[src/rtl/pipeline_stall_controller_pkg.sv]
// Shared pipeline control types: controller state encoding and stage-control words.
package pipeline_stall_controller_pkg;

  typedef enum logic [1:0] {
    StRun      = 2'd0,
    StDmemWait = 2'd1,
    StHalted   = 2'd2
  } state_e;

  typedef struct packed {
    logic pc_write;
    logic ifid_write;
    logic ifid_flush;
    logic idex_write;
    logic idex_flush;
    logic exmem_write;
    logic memwb_bubble;
  } ctrl_t;

  localparam ctrl_t CtrlRun    = 7'b1101010;
  // Bubble control word: everything frozen, MEM/WB takes a bubble.
  localparam ctrl_t CtrlFreeze = 7'b0000001;
  localparam ctrl_t CtrlHalt   = 7'b0000000;

  // Branch squashes the load-use victim, so it outranks hazard_stall.
  function automatic ctrl_t run_ctrl(input logic branch_taken, input logic hazard_stall);
    ctrl_t c;
    c = CtrlRun;
    if (branch_taken) begin
      c.ifid_flush = 1'b1;
      c.idex_flush = 1'b1;
    end else if (hazard_stall) begin
      c.pc_write   = 1'b0;
      c.ifid_write = 1'b0;
      c.idex_flush = 1'b1;
    end
    return c;
  endfunction

endpackage

[src/rtl/sat_counter.sv]
// Saturating up-counter with synchronous clear and asynchronous active-high reset.
module sat_counter #(
  parameter int unsigned CNT_W = 16
) (
  input  logic             clk,
  input  logic             reset,
  input  logic             enable,
  input  logic             clear,
  output logic [CNT_W-1:0] count
);

  logic [CNT_W-1:0] count_q;

  always_ff @(posedge clk or posedge reset) begin
    if (reset) begin
      count_q <= '0;
    end else if (clear) begin
      count_q <= '0;
    end else if (enable && (count_q != {CNT_W{1'b1}})) begin
      count_q <= count_q + 1'b1;
    end
  end

  assign count = count_q;

endmodule

[src/rtl/pipeline_stall_controller.sv]
// Pipeline sequencer: merges halt, data-memory wait, branch redirect and load-use stall into
// per-stage enables/flushes, with a memory-wait watchdog and a saturating stall counter.
module pipeline_stall_controller
  import pipeline_stall_controller_pkg::*;
#(
  parameter int unsigned MAX_WAIT = 16,
  parameter int unsigned CNT_W    = 16
) (
  input  logic             clk,
  input  logic             reset,
  input  logic             hazard_stall,
  input  logic             branch_taken,
  input  logic             dmem_req,
  input  logic             dmem_ready,
  input  logic             halt,
  output logic             pc_write,
  output logic             ifId_write,
  output logic             ifId_flush,
  output logic             idEx_write,
  output logic             idEx_flush,
  output logic             exMem_write,
  output logic             memWb_bubble,
  output logic             dmem_timeout,
  output logic [CNT_W-1:0] stall_count
);

  localparam int unsigned WaitW = $clog2(MAX_WAIT + 1);
  localparam logic [WaitW-1:0] MaxWait = WaitW'(MAX_WAIT);

  state_e           state_q, state_d;
  logic [WaitW-1:0] wait_q, wait_d, wait_inc;
  logic             timeout_q, timeout_d;
  logic             freeze;
  ctrl_t            ctrl, ctrl_out;

  always_ff @(posedge clk or posedge reset) begin
    if (reset) begin
      state_q   <= StRun;
      wait_q    <= '0;
      timeout_q <= 1'b0;
    end else begin
      state_q   <= state_d;
      wait_q    <= wait_d;
      timeout_q <= timeout_d;
    end
  end

  // In RUN halt outranks a new memory wait; an ongoing wait ignores halt until ready.
  assign freeze   = !dmem_ready &&
                    ((state_q == StDmemWait) || (state_q == StRun && !halt && dmem_req));
  assign wait_inc = (state_q == StRun) ? WaitW'(1) : wait_q + 1'b1;

  always_comb begin
    ctrl      = CtrlRun;
    state_d   = state_q;
    wait_d    = wait_q;
    timeout_d = timeout_q;
    unique case (state_q)
      StRun, StDmemWait: begin
        if (freeze) begin
          ctrl = CtrlFreeze;
          if (wait_inc >= MaxWait) begin
            timeout_d = 1'b1;
            state_d   = StHalted;
            wait_d    = '0;
          end else begin
            state_d = StDmemWait;
            wait_d  = wait_inc;
          end
        end else if (halt) begin
          ctrl    = CtrlHalt;
          state_d = StHalted;
          wait_d  = '0;
        end else begin
          ctrl    = run_ctrl(branch_taken, hazard_stall);
          state_d = StRun;
          wait_d  = '0;
        end
      end
      StHalted: begin
        ctrl = CtrlHalt;
      end
      default: begin
        ctrl    = CtrlHalt;
        state_d = StRun;
        wait_d  = '0;
      end
    endcase
  end

  assign ctrl_out     = reset ? CtrlRun : ctrl;
  assign pc_write     = ctrl_out.pc_write;
  assign ifId_write   = ctrl_out.ifid_write;
  assign ifId_flush   = ctrl_out.ifid_flush;
  assign idEx_write   = ctrl_out.idex_write;
  assign idEx_flush   = ctrl_out.idex_flush;
  assign exMem_write  = ctrl_out.exmem_write;
  assign memWb_bubble = ctrl_out.memwb_bubble;
  assign dmem_timeout = timeout_q;

  sat_counter #(
    .CNT_W (CNT_W)
  ) u_stall_counter (
    .clk    (clk),
    .reset  (reset),
    .enable (!ctrl.pc_write && (state_q != StHalted)),
    .clear  (1'b0),
    .count  (stall_count)
  );

endmodule

[config.mk]
export PLATFORM = asap7
export DESIGN_NAME = pipeline_stall_controller
export DESIGN_NICKNAME = d
export VERILOG_FILES = /design/src/rtl/pipeline_stall_controller_pkg.sv /design/src/rtl/sat_counter.sv /design/src/rtl/pipeline_stall_controller.sv
export SDC_FILE = /design/constraint.sdc
export NUM_CORES = 1
export LEC_CHECK = 0
export BUFFER_PORTS_ARGS = -buffer_cell BUFx2_ASAP7_75t_R
export CAP_MARGIN = 5
export CORE_UTILIZATION = 39
export CORNER = BC
export DETAILED_ROUTE_END_ITERATION = 10
export GPL_ROUTABILITY_DRIVEN = 0
export HOLD_SLACK_MARGIN = 10.0
export PLACE_DENSITY = 0.62
export SLEW_MARGIN = 20
export SYNTH_ARGS = -nofsm -noshare
export SYNTH_HDL_FRONTEND = slang
export SYNTH_HIERARCHICAL = 1
export SYNTH_MINIMUM_KEEP_SIZE = 0
export SYNTH_SLANG_ARGS = --single-unit
[constraint.sdc]
# times in ps, capacitances in fF
create_clock -name clk -period 300 [get_ports clk]
set_input_delay 15 -clock clk [delete_from_list [all_inputs] [get_ports clk]]
set_output_delay 15 -clock clk [all_outputs]
set_load 3 [all_outputs]
-- Yosys cells after proc, flatten, opt, wreduce, memory -nomap -nowiden
Cells that the tools add are included.
- reduce and logical (&&, ||, !) cells: 12
- equality and inequality tests: 4
- $add $sub $neg: 2
- multiplexer cells: 17
- order comparisons: 1
- operators by type and width (cell ; count):
    7-bit 2-to-1 mux ; 4
    16-bit by 1-bit adder with 16-bit output (second input constant) ; 1
    16-bit != test (second input constant) ; 1
    5-bit 2-to-1 mux ; 3
    2-bit 2-to-1 mux ; 5
    5-bit one-hot mux with 2 select lines ; 1
    5-bit by 1-bit adder with 5-bit output (second input constant) ; 1
    5-bit greater-or-equal comparator (second input constant) ; 1
    1-bit logical AND ; 5
    2-bit one-hot mux with 2 select lines ; 1
    1-bit zero test ; 3
    1-bit 2-to-1 mux ; 3
    3-bit AND reduction ; 1
    2-bit by 1-bit equality test with 1-bit output (second input constant) ; 1
    2-bit equality test (second input constant) ; 1
    2-bit zero test ; 1
    2-bit != test (second input constant) ; 1
    2-bit OR reduction ; 1
    1-bit logical OR ; 1
- input port bits: 7
- logic and storage cells: 40
- register bits after elaboration: 24
- output and inout port bits: 24

-- Logic depth before layout (Yosys ltp)
- depth after elaboration: 10
- mapped depth: 10

-- Modules after synthesis
Netlist, hierarchy kept.
- by module, submodules not included (module ; times used ; cells an instance ; area an instance (um2)):
    sat_counter ; 1 ; 93 ; 12.816
    pipeline_stall_controller ; 1 ; 69 ; 8.311

-- Worst setup path after synthesis
Ideal clock, no wire load.
- kind: register to register
- start: register state_q[0]
- end: register u_stall_counter.count_q[9] (netlist: u_stall_counter/count[9])
- cell stages (with the launch flop): 11
- buffers on the path: 2
- library setup time: 14.8 ps
- required time: 285.2 ps
- clock period less this slack: 225.5 ps
- arrival: 210.7 ps
- path slack: 74.5 ps
- cell sequence: DFFASRHQNx1 BUFx2 INVx2 OA21x2 OA31x2 INVx1 OR3x1 AO21x1 BUFx6f OAI21x1 OA211x2
- longest elaborated chain between the ends: 10
- RTL lines (element ; line ; text):
    from (decl) ; pipeline_stall_controller.sv:30 ; state_e state_q, state_d;
    from (signal assigned) ; pipeline_stall_controller.sv:38 ; state_q <= StRun;
    from (signal assigned) ; pipeline_stall_controller.sv:42 ; state_q <= state_d;
    2-bit zero test ; pipeline_stall_controller.sv:50, pipeline_stall_controller.sv:58 ;
    1-bit logical AND (2 in a row) ; pipeline_stall_controller.sv:50 ; ((state_q == StDmemWait) || (state_q == StRun && !halt && dmem_req));
    1-bit logical OR ; pipeline_stall_controller.sv:50 ;
    1-bit logical AND ; pipeline_stall_controller.sv:49 ; assign freeze = !dmem_ready &&
    7-bit 2-to-1 mux ; pipeline_stall_controller.sv:60 ; if (freeze) begin
    7-bit 2-to-1 mux ; pipeline_stall_controller.sv:58 ; unique case (state_q)
    1-bit zero test ; pipeline_stall_controller.sv:106 ; .enable (!ctrl.pc_write && (state_q != StHalted)),
    1-bit logical AND * ; pipeline_stall_controller.sv:106 ;
    1-bit logical AND * ; sat_counter.sv:19 ; end else if (enable && (count_q != {CNT_W{1'b1}})) begin
    to (signal assigned) ; sat_counter.sv:20 ; count_q <= count_q + 1'b1;
    to (decl) ; sat_counter.sv:12 ; logic [CNT_W-1:0] count_q;
Every way passes the cells marked *; elsewhere a longest branch is shown, timed or not.
A chain may end at the register's enable or synchronous reset.

-- Worst setup path in the final report
- start: register state_q[0]
- end: register u_stall_counter.count_q[10] (netlist: u_stall_counter/count[10])
Same word-level chain as after synthesis.

==> impl_metrics.py <==
metrics = {
    "run_status": {
        "status": "completed",
    },
    "setup_path": {
        "reg2reg_from": "state_q[0]",
        "setup.worst_path.start_class": "flip-flop",
        "cp.required_ps": 324,
        "crit_chain": "INVx2 > OA21x2 > OA31x2 > INVx1 > OR3x1 > AO21x1 > OAI21x1 > OA211x2",
        "cp.arrival_ps": 282,
        "cp_num_buf_inv": 2,
        "crit_type": "reg -> reg",
        "cpPeakStageDelay_ps": 67,
        "cp_slowest_cell": "DFFASRHQNx1",
        "critPathMaxFanout": 10,
        "crit_family": "compound AO/OA/AOI/OAI gates",
        "crit_path_end_kind": "flip-flop",
        "crit_start": "state_q[0]",
    },
    "floorplan": {
        "ios": 31,
        "dieWidth_um": 9.36,
        "rows": 26,
        "dieArea_um2": 87.6,
        "fp.dieH_um": 9.36,
        "initial_core_util": 0.413,
        "core_um2": 51.2,
    },
    "route": {
        "dr_wl_m4_um": 25,
        "drt-initial-drc-count": 53,
        "firstDrtPassIters": 3,
        "vias": 1648,
        "via_per_inst": 6.13,
        "drtAntennaViolNets": 0,
        "m2_length_um": 154,
        "wirelength_um": 417,
        "remaining_drc_errors": 0,
        "routedWlPerCell_um": 1.55,
        "wl_m3_um": 216,
    },
    "clock_tree": {
        "insertion_delay_ps": 36,
        "numCtsBuffers": 3,
        "clk_pin_slew_worst_paths_ps": 31,
        "ctsResizeCount": 0,
        "postCtsSetupBuffers": 0,
        "cts_max_level": 1,
        "root_buffer": "BUFx2",
        "clock_sinks": 23,
        "cts_tree": "built",
        "ctsHoldBuffers": 6,
        "clock_path_buffers": 2,
    },
    "logic_synthesis": {
        "syn_avg_cell_area_um2": 0.130,
        "synth_area_um2": 21.1,
        "synthCells": 162,
        "ys_seq_elements": 23,
        "synth-async-reset-ratio": 1.00,
        "synthTopCellsByArea": "DFFASRHQNx1, INVx1, AO21x1",
        "yosys-top-cells-count": "INVx1, DFFASRHQNx1, AO21x1",
        "yosys.area.top_type_share": 0.413,
        "yosys.area.top_type": "DFFASRHQNx1",
        "synth_seq_area_share": 0.413,
        "yosysUniqueCellTypes": 32,
        "synth_top_flop_cell": "DFFASRHQNx1",
        "yosysMostFrequentCell": "INVx1",
        "yosysWarnings": 33,
    },
    "timing": {
        "period_minus_slack_ps": 258,
        "finalSetupViolCount": 0,
        "hold_viol_final": 0,
        "fin_crit_sh": 0.859,
        "worst_pin_slew_ps": 98.8,
        "slew_violations": 0,
        "tns_ps": 0,
        "rsz0062_at_grt": "false",
        "max_freq_mhz": 3880,
        "fin_skew_ps": 3.48,
        "slew-limit-headroom": 0.691,
    },
    "pwr": {
        "leakage_nw": 12.8,
        "irDropWorstVdd_uv": 1940,
        "p_per_area_mw_per_mm2": 5990,
        "p_total_uw": 156,
    },
    "global_routing": {
        "grt_max_degree": 17,
        "gr-usage-m2": 0.131,
        "grt_pass1_vias": 1514,
        "busiest_layer": "M2",
        "grt_pass1_wl_um": 672,
        "grt_overflow_total": 0,
        "m4_usage": 0.0141,
        "track_usage": 0.0596,
        "grt_use_m3": 0.121,
    },
    "finish": {
        "syn2layout_area_growth_pct": 23.1,
        "fillers": 287,
        "fin_nets": 225,
        "layout-drive-gt1-share": 0.318,
        "multi_input_area_um2": 10.1,
        "final_cells": 269,
        "regArea_um2": 8.72,
        "diodes": 0,
    },
    "min_path": {
        "min_path_type": "in -> async",
    },
    "place": {
        "port_buffers": 30,
        "dp_hpwl_um": 322,
        "dp.cells": 259,
    },
    "run": {
        "cap_violations": 0,
    },
}
worst paths after layout:
check                      depth (start not counted)                   endpoint  slack (ps)
max in group asynchronous                          3   u_stall_counter/count[3]         266
setup reg to reg                                   8  u_stall_counter/count[10]          42
hold reg to reg                                    1               dmem_timeout          38
min in group clk                                   5                 state_q[1]          18
hold / removal                                     3   u_stall_counter/count[7]          13
setup / recovery                                   8  u_stall_counter/count[10]          42
metrics by stage:
step	cell area [um2]	util	setup WS [ps]	hold WS (ps)
2_1_floorplan	22.1	-	74.5	12.2
3_3_place_gp	25.1	0.491	55.0	30.3
3_5_place_dp	25.1	0.491	48.6	31.2
4_1_cts	26.0	0.508	44.0	13.4
5_1_grt	26.0	0.508	35.0	13.6
6_report	26.0	0.508	42.3	12.9
where the power goes:
group | leakage (nW) | switching, mW | internal, mW | total, mW
logic | 10.1 | 0.0123 | 0.00560 | 0.0179
registers | 2.34 | 0.000000000000000184 | 0.0646 | 0.0646
clock network | 0.359 | 0.0367 | 0.0363 | 0.0730
total | 12.8 | 0.0491 | 0.107 | 0.156
flip-flops by register name, indices dropped and copies added (netlist names):
name / flops
dmem_timeout: 1
state_q: 2
u_stall_counter/count: 16
wait_q: 4
cell usage in the layout (no fill, tap or decap):
master / Yosys / layout
AND2x2: 5 / 5
AOI21x1: 1 / 1
AND5x1: 6 / 6
BUFx2: 6 / 39
BUFx3: 1 / 1
DFFASRHQNx1: 23 / 23
TIELOx1: 1 / 3
NAND2x1: 6 / 6
NAND3x1: 1 / 1
OR3x1: 11 / 11
BUFx12: 0 / 1
OR2x2: 6 / 6
OR3x4: 1 / 1
OR3x2: 1 / 1
XNOR2x2: 2 / 2
INVx1: 30 / 30
NOR3x1: 2 / 2
AND3x1: 9 / 9
XNOR2x1: 1 / 1
AOI211x1: 1 / 1
OR4x1: 4 / 4
INVx2: 1 / 1
TIEHIx1: 2 / 23
AO21x1: 12 / 12
OR5x1: 1 / 1
NOR2x1: 2 / 2
OA211x2: 7 / 7
AO31x2: 1 / 1
OA21x2: 3 / 3
OAI21x1: 7 / 7
AND4x1: 5 / 5
OA31x2: 1 / 1
kinds of logic after synthesis:
kind of cell | Yosys count | synth area share
other | 3 | 0.00621
buffers and inverters | 40 | 0.104
AND/OR/NAND/NOR | 60 | 0.277
flip-flops | 23 | 0.413
XOR/XNOR | 3 | 0.0235
AO/OA/AOI/OAI | 33 | 0.177
routing by layer:
| layer | share of wire | vias up |
|---|---|---|
| M1 | - | 631 |
| M2 | 0.37 | 905 |
| M3 | 0.52 | 86 |
| M4 | 0.060 | 26 |
| M5 | 0.046 | 0 |
| M6 | 0 | 0 |
| M7 | 0 | - |
cell type report:
class,count,share of cell area
Multi-Input combinational cell,96,0.388
Tap cell,52,0.0583
Timing Repair Buffer,37,0.104
Clock buffer,4,0.0174
Inverter,31,0.0527
Tie cell,26,0.0437
Sequential cell,23,0.335
worst reg2reg max path: stages (launching register included):
cell and delay (ps):
DFFASRHQNx1 67, INVx2 26, OA21x2 23, OA31x2 23, INVx1 14, OR3x1 23, AO21x1 34, OAI21x1 15
OA211x2 21
Note: power is estimated with default switching activity, not from simulation.
